--- config.mk ---
export PLATFORM = ihp-sg13g2
export DESIGN_NAME = router_output_channel
export DESIGN_NICKNAME = d
export VERILOG_FILES = /design/src/rtl/router_pkg.sv /design/src/rtl/router_vc_fifo.sv /design/src/rtl/router_output_channel.sv
export SDC_FILE = /design/constraint.sdc
export NUM_CORES = 1
export LEC_CHECK = 0
export ABC_AREA = 1
export BUFFER_PORTS_ARGS = -buffer_cell sg13g2_buf_2
export CAP_MARGIN = 20
export CORE_ASPECT_RATIO = 1.25
export CORE_MARGIN = 18
export CORE_UTILIZATION = 55
export DETAILED_ROUTE_END_ITERATION = 6
export PLACE_DENSITY = 0.77
export SYNTH_ARGS = -nofsm -noshare
export SYNTH_HDL_FRONTEND = slang
export SYNTH_SLANG_ARGS = --single-unit
--- constraint.sdc ---
create_clock -name clk -period 5.06 [get_ports clk]
set_clock_uncertainty 0.15 [all_clocks]
set_input_delay 0.759 -clock clk [delete_from_list [all_inputs] [get_ports clk]]
set_output_delay 0.759 -clock clk [all_outputs]
set_load 0.02 [all_outputs]
--- src/rtl/router_pkg.sv ---
// Constants shared by the router output-channel slice: packet width and
// virtual-channel numbering (even phase feeds VC0, odd phase feeds VC1).
package router_pkg;

    localparam int DATA_W = 64;
    localparam int VC_NUM = 2;

    localparam logic VC_EVEN = 1'b0;
    localparam logic VC_ODD  = 1'b1;

    // The link side always drains the VC opposite to the current write phase.
    function automatic logic drain_vc(input logic polarity);
        return ~polarity;
    endfunction

endpackage

--- src/rtl/router_vc_fifo.sv ---
// Single virtual-channel FIFO: power-of-two depth, wrapping pointers and an
// occupancy counter; the head entry is presented combinationally.
module router_vc_fifo
    import router_pkg::*;
#(
    parameter int WIDTH = 64,
    parameter int DEPTH = 2
) (
    input  logic                     clk,
    input  logic                     rst,
    input  logic                     push,
    input  logic [WIDTH-1:0]         push_data,
    input  logic                     pop,
    output logic [WIDTH-1:0]         head,
    output logic [$clog2(DEPTH):0]   count,
    output logic                     full,
    output logic                     empty
);

    localparam int PTR_W = $clog2(DEPTH);
    localparam int CNT_W = PTR_W + 1;

    logic [WIDTH-1:0] mem [DEPTH];

    logic [PTR_W-1:0] wr_ptr_q, wr_ptr_d;
    logic [PTR_W-1:0] rd_ptr_q, rd_ptr_d;
    logic [CNT_W-1:0] count_q, count_d;

    logic do_push;
    logic do_pop;

    assign full    = (count_q == CNT_W'(DEPTH));
    assign empty   = (count_q == '0);
    assign count   = count_q;
    assign head    = mem[rd_ptr_q];

    // Guard against overflow/underflow even if the caller misbehaves.
    assign do_push = push && !full;
    assign do_pop  = pop && !empty;

    always_comb begin
        wr_ptr_d = wr_ptr_q;
        rd_ptr_d = rd_ptr_q;
        count_d  = count_q;
        if (do_push) begin
            wr_ptr_d = wr_ptr_q + PTR_W'(1);
        end
        if (do_pop) begin
            rd_ptr_d = rd_ptr_q + PTR_W'(1);
        end
        if (do_push && !do_pop) begin
            count_d = count_q + CNT_W'(1);
        end else if (do_pop && !do_push) begin
            count_d = count_q - CNT_W'(1);
        end
    end

    always_ff @(posedge clk or posedge rst) begin
        if (rst) begin
            wr_ptr_q <= '0;
            rd_ptr_q <= '0;
            count_q  <= '0;
        end else begin
            wr_ptr_q <= wr_ptr_d;
            rd_ptr_q <= rd_ptr_d;
            count_q  <= count_d;
        end
    end

    always_ff @(posedge clk) begin
        if (do_push) begin
            mem[wr_ptr_q] <= push_data;
        end
    end

endmodule

--- src/rtl/router_output_channel.sv ---
// Router output port buffer: two phase-steered VC FIFOs and the registered link
// driver. Optional counters are enabled by defining ROUTER_OC_STATS_EN.
module router_output_channel #(
    parameter int DATA_W   = router_pkg::DATA_W,
    parameter int VC_DEPTH = 2
) (
    input  logic              clk,
    input  logic              reset,
    input  logic              polarity,
    input  logic              in_valid,
    input  logic [DATA_W-1:0] in_data,
    output logic              in_ready,
    input  logic              out_ready,
    output logic              send,
    output logic [DATA_W-1:0] data_out,
`ifdef ROUTER_OC_STATS_EN
    output logic [15:0]       tx_count,
    output logic [15:0]       drop_count,
`endif
    output logic              out_vc
);

    import router_pkg::*;

    localparam int CNT_W = $clog2(VC_DEPTH) + 1;

    logic [DATA_W-1:0] vc_head  [VC_NUM];
    logic [CNT_W-1:0]  vc_count [VC_NUM];
    logic              vc_full  [VC_NUM];
    logic              vc_empty [VC_NUM];
    logic              vc_push  [VC_NUM];
    logic              vc_pop   [VC_NUM];

    logic              pop_vc;
    logic              can_pop;

    logic              send_q, send_d;
    logic [DATA_W-1:0] data_out_q, data_out_d;
    logic              out_vc_q, out_vc_d;

    assign pop_vc   = drain_vc(polarity);
    assign in_ready = !vc_full[polarity];
    assign can_pop  = out_ready && !vc_empty[pop_vc];

    genvar gi;
    generate
        for (gi = 0; gi < VC_NUM; gi++) begin : g_vc
            localparam logic VC_ID = (gi == 0) ? VC_EVEN : VC_ODD;

            assign vc_push[gi] = in_valid && in_ready && (polarity == VC_ID);
            assign vc_pop[gi]  = can_pop && (pop_vc == VC_ID);

            router_vc_fifo #(
                .WIDTH (DATA_W),
                .DEPTH (VC_DEPTH)
            ) u_fifo (
                .clk       (clk),
                .rst       (reset),
                .push      (vc_push[gi]),
                .push_data (in_data),
                .pop       (vc_pop[gi]),
                .head      (vc_head[gi]),
                .count     (vc_count[gi]),
                .full      (vc_full[gi]),
                .empty     (vc_empty[gi])
            );

            always_ff @(posedge clk) begin
                if (!reset) begin
                    assert (vc_count[gi] <= CNT_W'(VC_DEPTH));
                end
            end
        end
    endgenerate

    always_comb begin
        send_d     = 1'b0;
        data_out_d = '0;
        out_vc_d   = 1'b0;
        if (can_pop) begin
            send_d     = 1'b1;
            data_out_d = vc_head[pop_vc];
            out_vc_d   = pop_vc;
        end
    end

    always_ff @(posedge clk or posedge reset) begin
        if (reset) begin
            send_q     <= 1'b0;
            data_out_q <= '0;
            out_vc_q   <= 1'b0;
        end else begin
            send_q     <= send_d;
            data_out_q <= data_out_d;
            out_vc_q   <= out_vc_d;
        end
    end

    assign send     = send_q;
    assign data_out = data_out_q;
    assign out_vc   = out_vc_q;

`ifdef ROUTER_OC_STATS_EN
    logic [15:0] tx_count_q, tx_count_d;
    logic [15:0] drop_count_q, drop_count_d;

    // tx_count tracks each send as it is registered; drops saturate.
    always_comb begin
        tx_count_d   = tx_count_q;
        drop_count_d = drop_count_q;
        if (send_d) begin
            tx_count_d = tx_count_q + 16'd1;
        end
        if (in_valid && !in_ready && (drop_count_q != 16'hFFFF)) begin
            drop_count_d = drop_count_q + 16'd1;
        end
    end

    always_ff @(posedge clk or posedge reset) begin
        if (reset) begin
            tx_count_q   <= '0;
            drop_count_q <= '0;
        end else begin
            tx_count_q   <= tx_count_d;
            drop_count_q <= drop_count_d;
        end
    end

    assign tx_count   = tx_count_q;
    assign drop_count = drop_count_q;
`endif

endmodule

==> impl_metrics.csv, run 1 <==
group,metric,value,unit
yosys,synth_area,27180,sq um
global_route,grt_pass1_vias,10960,
yosys,synth_cell_types,28,
yosys,yosys.area_share.simple,0.1477,
route,route.metal3.wl,17640,um
power_and_ir_drop,p_clk_frac,0.232,
power_and_ir_drop,fin_total_pwr,9.849,mW
placement,placed_area,29580,sq um
route,drt-total-wl,43270,um
yosys,synthTopCellsByArea,"dfrbpq_1 59%, o21ai_1 11%, nand2_1 7.2%",
power_and_ir_drop,switching_share,0.2324,
power_and_ir_drop,p_sw,2.289,mW
cts,cts_resized,0,
min_path,holdCritPathClass,"reg -> reg",
final_layout,ff_latch_area,16170,sq um
final_layout,fin_area,32010,sq um
final_layout,diodes,0,
final_layout,multi_input_area,8471,sq um
yosys,synth_seq_cells,330,
route,ant_nets,0,
placement,port_buffers,135,
cts,htreeDepth,3,
yosys,yosysWarnings,1,
yosys,synth-seq-area-share,0.5948,
yosys,synthCells,1508,
critical_path,required,5100,ps
timing,finalSetupViolCount,0,
route,num_vias,10550,
floorplanning,die_h,284.6,um
floorplanning,rows,65,
final_layout,layout_commonest_cell,"dfrbpq_1",
floorplanning,core_area,48710,sq um
power_and_ir_drop,p_seq_frac,0.555,
yosys,synth_compound_area_frac,0.1613,
route,wl_metal2,24960,um
placement,dpl.hpwl,32800,um
final_layout,drive_gt1_frac,0.1595,
final_layout,final_cell_mix,"330 x dfrbpq_1, 320 x o21ai_1, 270 x nand2_1, 256 x tiehi, 151 x buf_1",
timing,slew_violations,0,
power_and_ir_drop,peakVddDrop,6.975,mV
timing,drv_fanout,0,
timing,finalCritPeriodShare,0.4525,
power_and_ir_drop,p_comb_frac,0.214,
timing,finalSetupTns,0,ps
route,first_iter_violations,552,
cts,cts_tree,"done",
timing,finalCriticalPeriod,2290,ps
route,drc,0,
power_and_ir_drop,p_leak,1251,nW
cts,postCtsHoldBufs,0,
cts,cts.sinks,330,
job,maxCapViolations,0,
floorplanning,nWellTaps,0,
critical_path,start_kind,"input port",
final_layout,fill_cells,2369,
timing,worst_pin_slew,283.5,ps
route,wire_per_inst,21.57,um
global_route,grt_max_degree,9,
route,firstDrtPassIters,5,
final_layout,area_delta_synth_final,17.78,%
critical_path,crit_path_max_fanout,8,
floorplanning,pin_count,136,
critical_path,arrival,2330,ps
placement,place_congestion,0.4834,
global_route,grt-ovfl-total,0,
cts,cts_setup_buffers,0,
global_route,grt_pass1_wl,69010,um
cts,cts_buffers,51,
cts,clk_path_buf_depth,3,
yosys,muxShareOfSynthArea,0,
yosys,yosys.area.top_type_share,0.5948,
floorplanning,die-width,234.8,um
critical_path,crit_type,"in -> reg",
global_route,antenna_found_initial,0,
power_and_ir_drop,p_int,7.559,mW
global_route,grt_use_total,0.08527,
timing,grt_setup_unrepaired,"false",
timing,fmax,436.7,MHz
power_and_ir_drop,p_per_area,307.7,nW/um^2
route,viasPerCell,5.259,
route,wl_metal4,673,um
cts,clk_latency,320,ps
yosys,synth_xor_area_frac,0.002670,
floorplanning,dieArea,66820,sq um
status,run_status,"completed",
floorplanning,start_util,0.5581,
timing,slew_headroom,0.8869,
cts,cts.reportedPaths.clkPinSlew,30,ps
yosys,synth_comb_area_leader,"compound AO/OA/AOI/OAI gates",
critical_path,worstSetupEndpointType,"flop",
yosys,yosysTopAreaCell,"dfrbpq_1",
timing,hold_viol,0,
final_layout,nets,2070,
cts,clock_tree.root_cell,"buf_8",
yosys,avgSynthCellArea,18.02,sq um
## logic make-up (layout without fill, tap and decap cells)
kind of cell    after synthesis  after routing
buf+inv                     239            482
flops                       330            330
other cells                   1            256
simple gates                484            484
xor+xnor                      5              5
compound gates              449            449
## metal layers
layer / global-route usage / part of all wire
Metal4: 0 / 0.016
Metal5: 0 / 0
Metal3: 0.1278 / 0.41
Metal2: 0.2228 / 0.58
## worst max-delay path, stage by stage
cell,delay (ps)
buf_2,70
inv_2,50
nor2_2,80
nand2_2,140
nor2_2,160
buf_1,200
buf_1,190
buf_1,250
buf_1,270
nor2_2,80
a21oi_2,60
## sequential cells by signal, indices dropped and copies added, names as in the netlist
register	cells
g_vc.u_fifo.wr_ptr_q	2
out_vc	1
data_out	64
send	1
g_vc.u_fifo.rd_ptr_q	2
g_vc.u_fifo.mem	256
g_vc.u_fifo.count	4
## power by group through the flow
stage | logic [mW] | registers (mW) | clock network [mW]
final | 2.11 | 5.46 | 2.28
after global routing | 2.38 | 5.54 | 2.40
after CTS | 2.12 | 5.47 | 2.30
after detailed placement | 2.10 | 5.49 | 0
after global placement | 2.04 | 5.46 | 0
after floorplan | 1.60 | 5.51 | 0
## layout make-up
cell class              count  share of cell area
flip-flops and latches    330              0.5050
tie cells                 256             0.05804
multi-input cells         938              0.2646
inverters                 138             0.02380
clock buffers              58             0.07606
repair buffers            286             0.07249
## synthesized netlist by cell type (all sizes together)
master and count:
nand2b 65, xnor2 4, a21oi 129, nand3 6
nand4 1, inv 138, or2 1, and3 1
nand2 273, xor2 1, nor2b 65, o21ai 320
tiehi 1, nor2 71, nor3 1, buf 101
dfrbpq 330
## worst paths after layout
path | endpoint | cells after the start | start | slack [ps]
max | g_vc[1].u_fifo.mem[0][46] | 11 | polarity | 2770
min | g_vc[0].u_fifo.mem[0][7] | 2 | g_vc[0].u_fifo.mem[0][7] | 140
max reg2reg | g_vc[1].u_fifo.mem[0][46] | 11 | g_vc[1].u_fifo.count[1] | 3070
min reg2reg | g_vc[0].u_fifo.mem[0][7] | 2 | g_vc[0].u_fifo.mem[0][7] | 140
max in group asynchronous | g_vc[1].u_fifo.count[1] | 5 | reset | 3170
min in group asynchronous | data_out[50] | 2 | reset | 720
## per-stage QoR
step	util	setup WS [ps]	hold slack, ps	cells
2_1_floorplan	-	2655	115.5	1763
6_report	0.6573	2770	135.5	2006
3_3_place_gp	0.6073	2518	124.2	1948
4_1_cts	0.6573	2770	138.1	2006
5_1_grt	0.6573	2664	149.4	2006
3_5_place_dp	0.6073	2456	129.7	1948
(Power assumes the default switching activity.)
==> run 2, diff against run 1 <==
--- a/config.mk
+++ b/config.mk
@@ -10,9 +10,9 @@
 export CAP_MARGIN = 20
 export CORE_ASPECT_RATIO = 1.25
 export CORE_MARGIN = 18
-export CORE_UTILIZATION = 55
+export CORE_UTILIZATION = 53
 export DETAILED_ROUTE_END_ITERATION = 6
-export PLACE_DENSITY = 0.77
+export PLACE_DENSITY = 0.78
 export SYNTH_ARGS = -nofsm -noshare
 export SYNTH_HDL_FRONTEND = slang
 export SYNTH_SLANG_ARGS = --single-unit
==> constraint.sdc (replaced) <==
create_clock -name clk -period 1.93 [get_ports clk]
set_clock_uncertainty 0.15 [all_clocks]
set_input_delay 0.2895 -clock clk [delete_from_list [all_inputs] [get_ports clk]]
set_output_delay 0.2895 -clock clk [all_outputs]
set_load 0.02 [all_outputs]
==> impl_metrics.csv, run 2 (synthesized netlist as in run 1, its figures left out) <==
group,metric,value,unit
placement,placed_area,29940,sq um
critical_path,slowest_delay,340,ps
final_layout,fill_cells,2365,
cts,cts.reportedPaths.clkPinSlew,30,ps
global_route,grt_use_total,0.08606,
final_layout,fin_util,0.6628,
floorplanning,core_area,50410,sq um
route,num_vias,11090,
critical_path,cp.buffers_inverters,5,
placement,placed_cells,1975,
power_and_ir_drop,p_sw,6.107,mW
final_layout,nets,2161,
critical_path,crit_type,"in -> reg",
route,drt-total-wl,45780,um
critical_path,slowest_stage,"dlygate4sd3_1",
timing,slew_headroom,0.8969,
power_and_ir_drop,p_leak,1306,nW
timing,fmax,665.5,MHz
job,maxCapViolations,0,
cts,cts_setup_buffers,0,
power_and_ir_drop,switching_share,0.2340,
critical_path,critPathMostFrequentCell,"buf_1",
timing,hold_slack,32.55,ps
timing,drv_fanout,0,
global_route,grt_max_degree,9,
final_layout,diodes,0,
timing,finalCritPeriodShare,0.7786,
global_route,grt_pass1_wl,72120,um
power_and_ir_drop,p_seq_frac,0.550,
power_and_ir_drop,p_int,19.99,mW
timing,worst_slack,427.3,ps
global_route,antenna_found_initial,0,
floorplanning,start_util,0.5392,
placement,place_ws,293.6,ps
timing,finalSetupTns,0,ps
route,viasPerCell,5.288,
route,first_iter_violations,583,
cts,htreeDepth,3,
timing,slew_violations,0,
timing,hold_viol,0,
timing,grt_setup_unrepaired,"false",
timing,finalCriticalPeriod,1503,ps
timing,finalSetupViolCount,0,
route,firstDrtPassIters,4,
route,ant_nets,0,
route,drc,0,
final_layout,top_register,"g_vc.u_fifo.mem",
critical_path,crit_chain,"dlygate4sd3_1 > buf_2 > nand4_1 > buf_4 > buf_1 > buf_1 > o21ai_1",
floorplanning,dieArea,68990,sq um
route,wire_per_inst,21.83,um
final_layout,final_cell_mix,"330 x dfrbpq_1, 320 x o21ai_1, 270 x nand2_1, 256 x tiehi, 157 x buf_2",
floorplanning,die-width,238.6,um
final_layout,largest_reg_flops,256,
placement,dpl.hpwl,34460,um
min_path,holdCritPathClass,"in -> reg",
floorplanning,pin_count,136,
final_layout,area_delta_synth_final,22.94,%
final_layout,layout_commonest_cell,"dfrbpq_1",
cts,clk_path_buf_depth,3,
power_and_ir_drop,peakVddDrop,14.34,mV
power_and_ir_drop,fin_total_pwr,26.09,mW
cts,postCtsHoldBufs,63,
final_layout,final-instance-count-excl-fill,2097,
critical_path,crit_path_max_fanout,8,
timing,worst_pin_slew,258.5,ps
cts,cts.sinks,330,
cts,cts_resized,0,
power_and_ir_drop,p_comb_frac,0.221,
final_layout,drive_gt1_frac,0.1679,
critical_path,worstSetupEndpointType,"flop",
floorplanning,nWellTaps,0,
global_route,grt_pass1_vias,11250,
power_and_ir_drop,p_per_area,780.9,nW/um^2
floorplanning,rows,66,
cts,clk_latency,320,ps
placement,port_buffers,135,
placement,place_congestion,0.4835,
floorplanning,die_h,289.2,um
power_and_ir_drop,p_clk_frac,0.230,
status,run_status,"completed",
cts,clock_tree.root_cell,"buf_8",
critical_path,start_kind,"input port",
critical_path,arrival,1520,ps
critical_path,required,1950,ps
global_route,grt-ovfl-total,0,
critical_path,cp_top_family,"buffers and inverters",
cts,cts_tree,"done",
cts,cts_buffers,51,
final_layout,fin_area,33420,sq um
## run 2: cell count changes in the layout (fill, tap and decap cells not counted), sizes merged
cell,previous run,this run
dlygate4sd3,0,64
buf,344,371
## run 2: worst paths after layout
path	startpoint	end	slack (ps)	depth (start not counted)
max in group asynchronous	reset	data_out[59]	1000	4
max	out_ready	data_out[56]	430	7
max reg2reg	g_vc[1].u_fifo.count[1]	g_vc[1].u_fifo.mem[0][60]	430	10
min in group asynchronous	reset	data_out[33]	140	2
min	in_data[0]	g_vc[1].u_fifo.mem[1][0]	30	3
min reg2reg	g_vc[0].u_fifo.mem[0][50]	g_vc[0].u_fifo.mem[0][50]	130	2
## run 2: final cells by class
class                   instances  area (sq um)  area share
flip-flops and latches        330         16170      0.4838
inverters                     138         763.9     0.02286
multi-input cells             938          8471      0.2535
tie cells                     256          1858     0.05560
repair buffers                377          3721      0.1114
clock buffers                  58          2435     0.07287
## run 2: layer usage
| metal | GRT usage | vias to the layer above | wire (um) |
|---|---|---|---|
| Metal1 | - | 6057 | - |
| Metal2 | 0.2339 | 4881 | 26880 |
| Metal3 | 0.1221 | 151 | 17840 |
| Metal4 | 0.0006246 | 0 | 1063 |
| Metal5 | 0 | - | 0 |
## run 2: worst register-to-register path, delay by kind of cell, from the launching register on
| kind | cells | stage delay (ps) |
|---|---|---|
| buf+inv | 4 | 500 |
| simple gates | 5 | 450 |
| flops | 1 | 210 |
| compound gates | 1 | 60 |
## run 2: power by group through the flow
| stage | combinational (mW) | clock (mW) | sequential, mW |
|---|---|---|---|
| finish | 5.76 | 5.99 | 14.3 |
| global route | 6.46 | 6.29 | 14.5 |
| CTS | 5.78 | 6.03 | 14.4 |
| detailed placement | 5.63 | 0 | 14.4 |
| global placement | 5.44 | 0 | 14.3 |
| floorplan | 4.20 | 0 | 14.4 |
==> run 3, diff against run 2 <==
--- a/config.mk
+++ b/config.mk
@@ -5,7 +5,7 @@
 export SDC_FILE = /design/constraint.sdc
 export NUM_CORES = 1
 export LEC_CHECK = 0
-export ABC_AREA = 1
+export ABC_AREA = 0
 export BUFFER_PORTS_ARGS = -buffer_cell sg13g2_buf_2
 export CAP_MARGIN = 20
 export CORE_ASPECT_RATIO = 1.25
==> constraint.sdc (replaced) <==
create_clock -name clk -period 1.2 [get_ports clk]
set_clock_uncertainty 0.15 [all_clocks]
set_input_delay 0.18 -clock clk [delete_from_list [all_inputs] [get_ports clk]]
set_output_delay 0.18 -clock clk [all_outputs]
set_load 0.02 [all_outputs]
==> impl_metrics.csv, run 3 <==
group,metric,value,unit
route,viasPerCell,5.493,
timing,drv_fanout,0,
placement,port_buffers,135,
final_layout,final_cell_mix,"328 x dfrbpq_1, 319 x mux2_1, 256 x tiehi, 178 x buf_2, 68 x o21ai_1",
yosys,avgSynthCellArea,25.26,sq um
route,drt-total-wl,44740,um
timing,slew_violations,0,
floorplanning,start_util,0.5371,
yosys,synthCells,1033,
cts,cts_buffers,51,
yosys,ys.flop_type,"dfrbpq_1",
final_layout,layout_commonest_cell,"dfrbpq_1",
route,first_iter_violations,451,
route,drc,0,
route,ant_nets,0,
cts,cts.reportedPaths.clkPinSlew,30,ps
power_and_ir_drop,p_seq_frac,0.552,
final_layout,area_delta_synth_final,28.46,%
global_route,grt_use_total,0.08734,
cts,htreeDepth,3,
cts,clk_path_buf_depth,3,
critical_path,regToRegStartpoint,"g_vc[1].u_fifo.count[1]",
global_route,grt_pass1_vias,9752,
timing,worst_slack,-10.24,ps
min_path,holdCritPathClass,"in -> reg",
final_layout,nets,1689,
floorplanning,rows,65,
global_route,grt-ovfl-total,0,
power_and_ir_drop,p_leak,1249,nW
cts,cts_tree,"done",
placement,placed_cells,1494,
yosys,yosysWarnings,1,
job,maxCapViolations,0,
power_and_ir_drop,p_int,33.64,mW
route,wire_per_inst,27.53,um
timing,hold_viol,0,
timing,worst_pin_slew,201.9,ps
timing,finalCriticalPeriod,1210,ps
timing,slew_headroom,0.9195,
floorplanning,die_h,284.1,um
critical_path,crit_path_max_fanout,3,
placement,place_ws,-115.5,ps
floorplanning,die-width,234.5,um
yosys,yosys.area.top_type_share,0.6195,
timing,finalSetupViolCount,1,
yosys,synth_seq_cells,330,
route,wl_metal4,635,um
route,firstDrtPassIters,6,
cts,clock_tree.root_cell,"buf_8",
route,num_vias,8926,
power_and_ir_drop,switching_share,0.1999,
global_route,antenna_found_initial,0,
final_layout,largest_reg_flops,256,
critical_path,worstSetupStartpoint,"g_vc[1].u_fifo.count[1]",
placement,place_congestion,0.4971,
power_and_ir_drop,peakVddDrop,15.41,mV
yosys,synth_common_cells,"330 x dfrbpq_1, 319 x mux2_1, 68 x a21oi_1, 68 x o21ai_1, 66 x nor2b_1",
cts,clk_latency,320,ps
critical_path,start_kind,"flop",
yosys,synthTopCellsByArea,"dfrbpq_1 62%, mux2_1 22%, a21oi_1 2.4%",
yosys,synth_most_common_cell,"dfrbpq_1",
cts,cts.sinks,330,
critical_path,arrival,880,ps
placement,dpl.hpwl,33220,um
route,route.metal3.wl,18070,um
final_layout,diodes,0,
status,violations,"setup timing",
power_and_ir_drop,p_per_area,1254,nW/um^2
yosys,synth-seq-area-share,0.6195,
final_layout,fin_util,0.6899,
route,wl_metal2,26030,um
timing,finalCritPeriodShare,1.009,
final_layout,drive_gt1_frac,0.1963,
yosys,synth_cell_types,26,
floorplanning,dieArea,66610,sq um
global_route,grt_pass1_wl,68770,um
final_layout,fill_cells,2020,
power_and_ir_drop,p_comb_frac,0.219,
final_layout,top_register,"g_vc.u_fifo.mem",
critical_path,worstSetupEndpointType,"output port",
status,run_status,"finished with violations",
power_and_ir_drop,p_clk_frac,0.229,
min_path,holdCritStartpoint,"out_ready",
yosys,yosysTopAreaCell,"dfrbpq_1",
timing,fmax,826.3,MHz
global_route,grt_max_degree,9,
final_layout,final-instance-count-excl-fill,1625,
critical_path,crit_type,"reg -> out",
timing,finalSetupTns,-10.24,ps
floorplanning,nWellTaps,0,
floorplanning,core_area,48590,sq um
critical_path,required,870,ps
yosys,synth_area,26100,sq um
floorplanning,pin_count,136,
power_and_ir_drop,p_sw,8.407,mW
timing,grt_setup_unrepaired,"true",
==> run 3: cell types whose count changed after synthesis, sizes merged, moves of 61 or more <==
cell and change:
mux2 +325, nor2 -67, inv -135, nand2 -270, o21ai -252, a21oi -61
==> run 3: worst max-delay path: stages (launching register included) <==
cell,delay (ps)
dfrbpq_1,180
nor2b_2,120
buf_2,90
a21oi_2,80
buf_8,100
==> run 3: routing by layer <==
metal   up-vias  track usage  part of all wire
Metal5        -            0                 0
Metal4        0    0.0005191             0.014
Metal3       98       0.1283              0.40
Metal2     3977       0.2312              0.58
Metal1     4851            -                 -
==> run 3: layout make-up <==
cell class              instances  area (sq um)  area share
multi-input cells             619          8631      0.2575
repair buffers                359          4411      0.1316
inverters                       3         18.14   0.0005412
tie cells                     256          1858     0.05542
clock buffers                  58          2435     0.07263
flip-flops and latches        330         16170      0.4824
==> run 3: metrics by stage <==
step / power (mW) / hold slack (ps) / cell area (sq um)
floorplan: 29.58 / 143.3 / 27950
global placement: 31.83 / 155.7 / 29820
detailed placement: 32.23 / 157.2 / 29820
CTS: 42.09 / 10.46 / 33370
global route: 43.67 / 16.42 / 33520
finish: 42.05 / 37.27 / 33520
==> run 3: repair_timing <==
item                                   CTS  global route
setup buffers                            2             6
resized for setup                        5            24
hold buffers                            65             0
endpoints found under the hold margin  257             0
setup endpoints to repair               19           164
pin swaps                                1             4
==> run 3: path summary, 6_finish.rpt <==
kind	end	slack, ps	cells after the start
setup reg to reg	g_vc[1].u_fifo.mem[0][41]	10	7
setup / recovery	in_ready	-10	4
hold reg to reg	g_vc[1].u_fifo.mem[0][30]	160	1
max in group asynchronous	data_out[16]	510	4
min in group asynchronous	data_out[39]	70	2
hold / removal	g_vc[0].u_fifo.count[1]	40	4
==> run 3: cells by family after synthesis <==
kind of cell    count (synthesis)  share of synthesized area
buf+inv                        83                    0.05041
flops                         330                     0.6195
compound gates                136                    0.04728
mux                           325                     0.2264
other cells                     1                  0.0002781
simple gates                  156                    0.05507
xor+xnor                        2                   0.001112
==> run 3: power groups by stage <==
| stage | registers, mW | clock network (mW) | logic (mW) |
|---|---|---|---|
| finish | 23.2 | 9.61 | 9.22 |
| global route | 23.6 | 10.1 | 10.0 |
| CTS | 23.2 | 9.69 | 9.16 |
| detailed placement | 23.3 | 0 | 8.89 |
| global placement | 23.2 | 0 | 8.66 |
| floorplan | 23.0 | 0 | 6.55 |
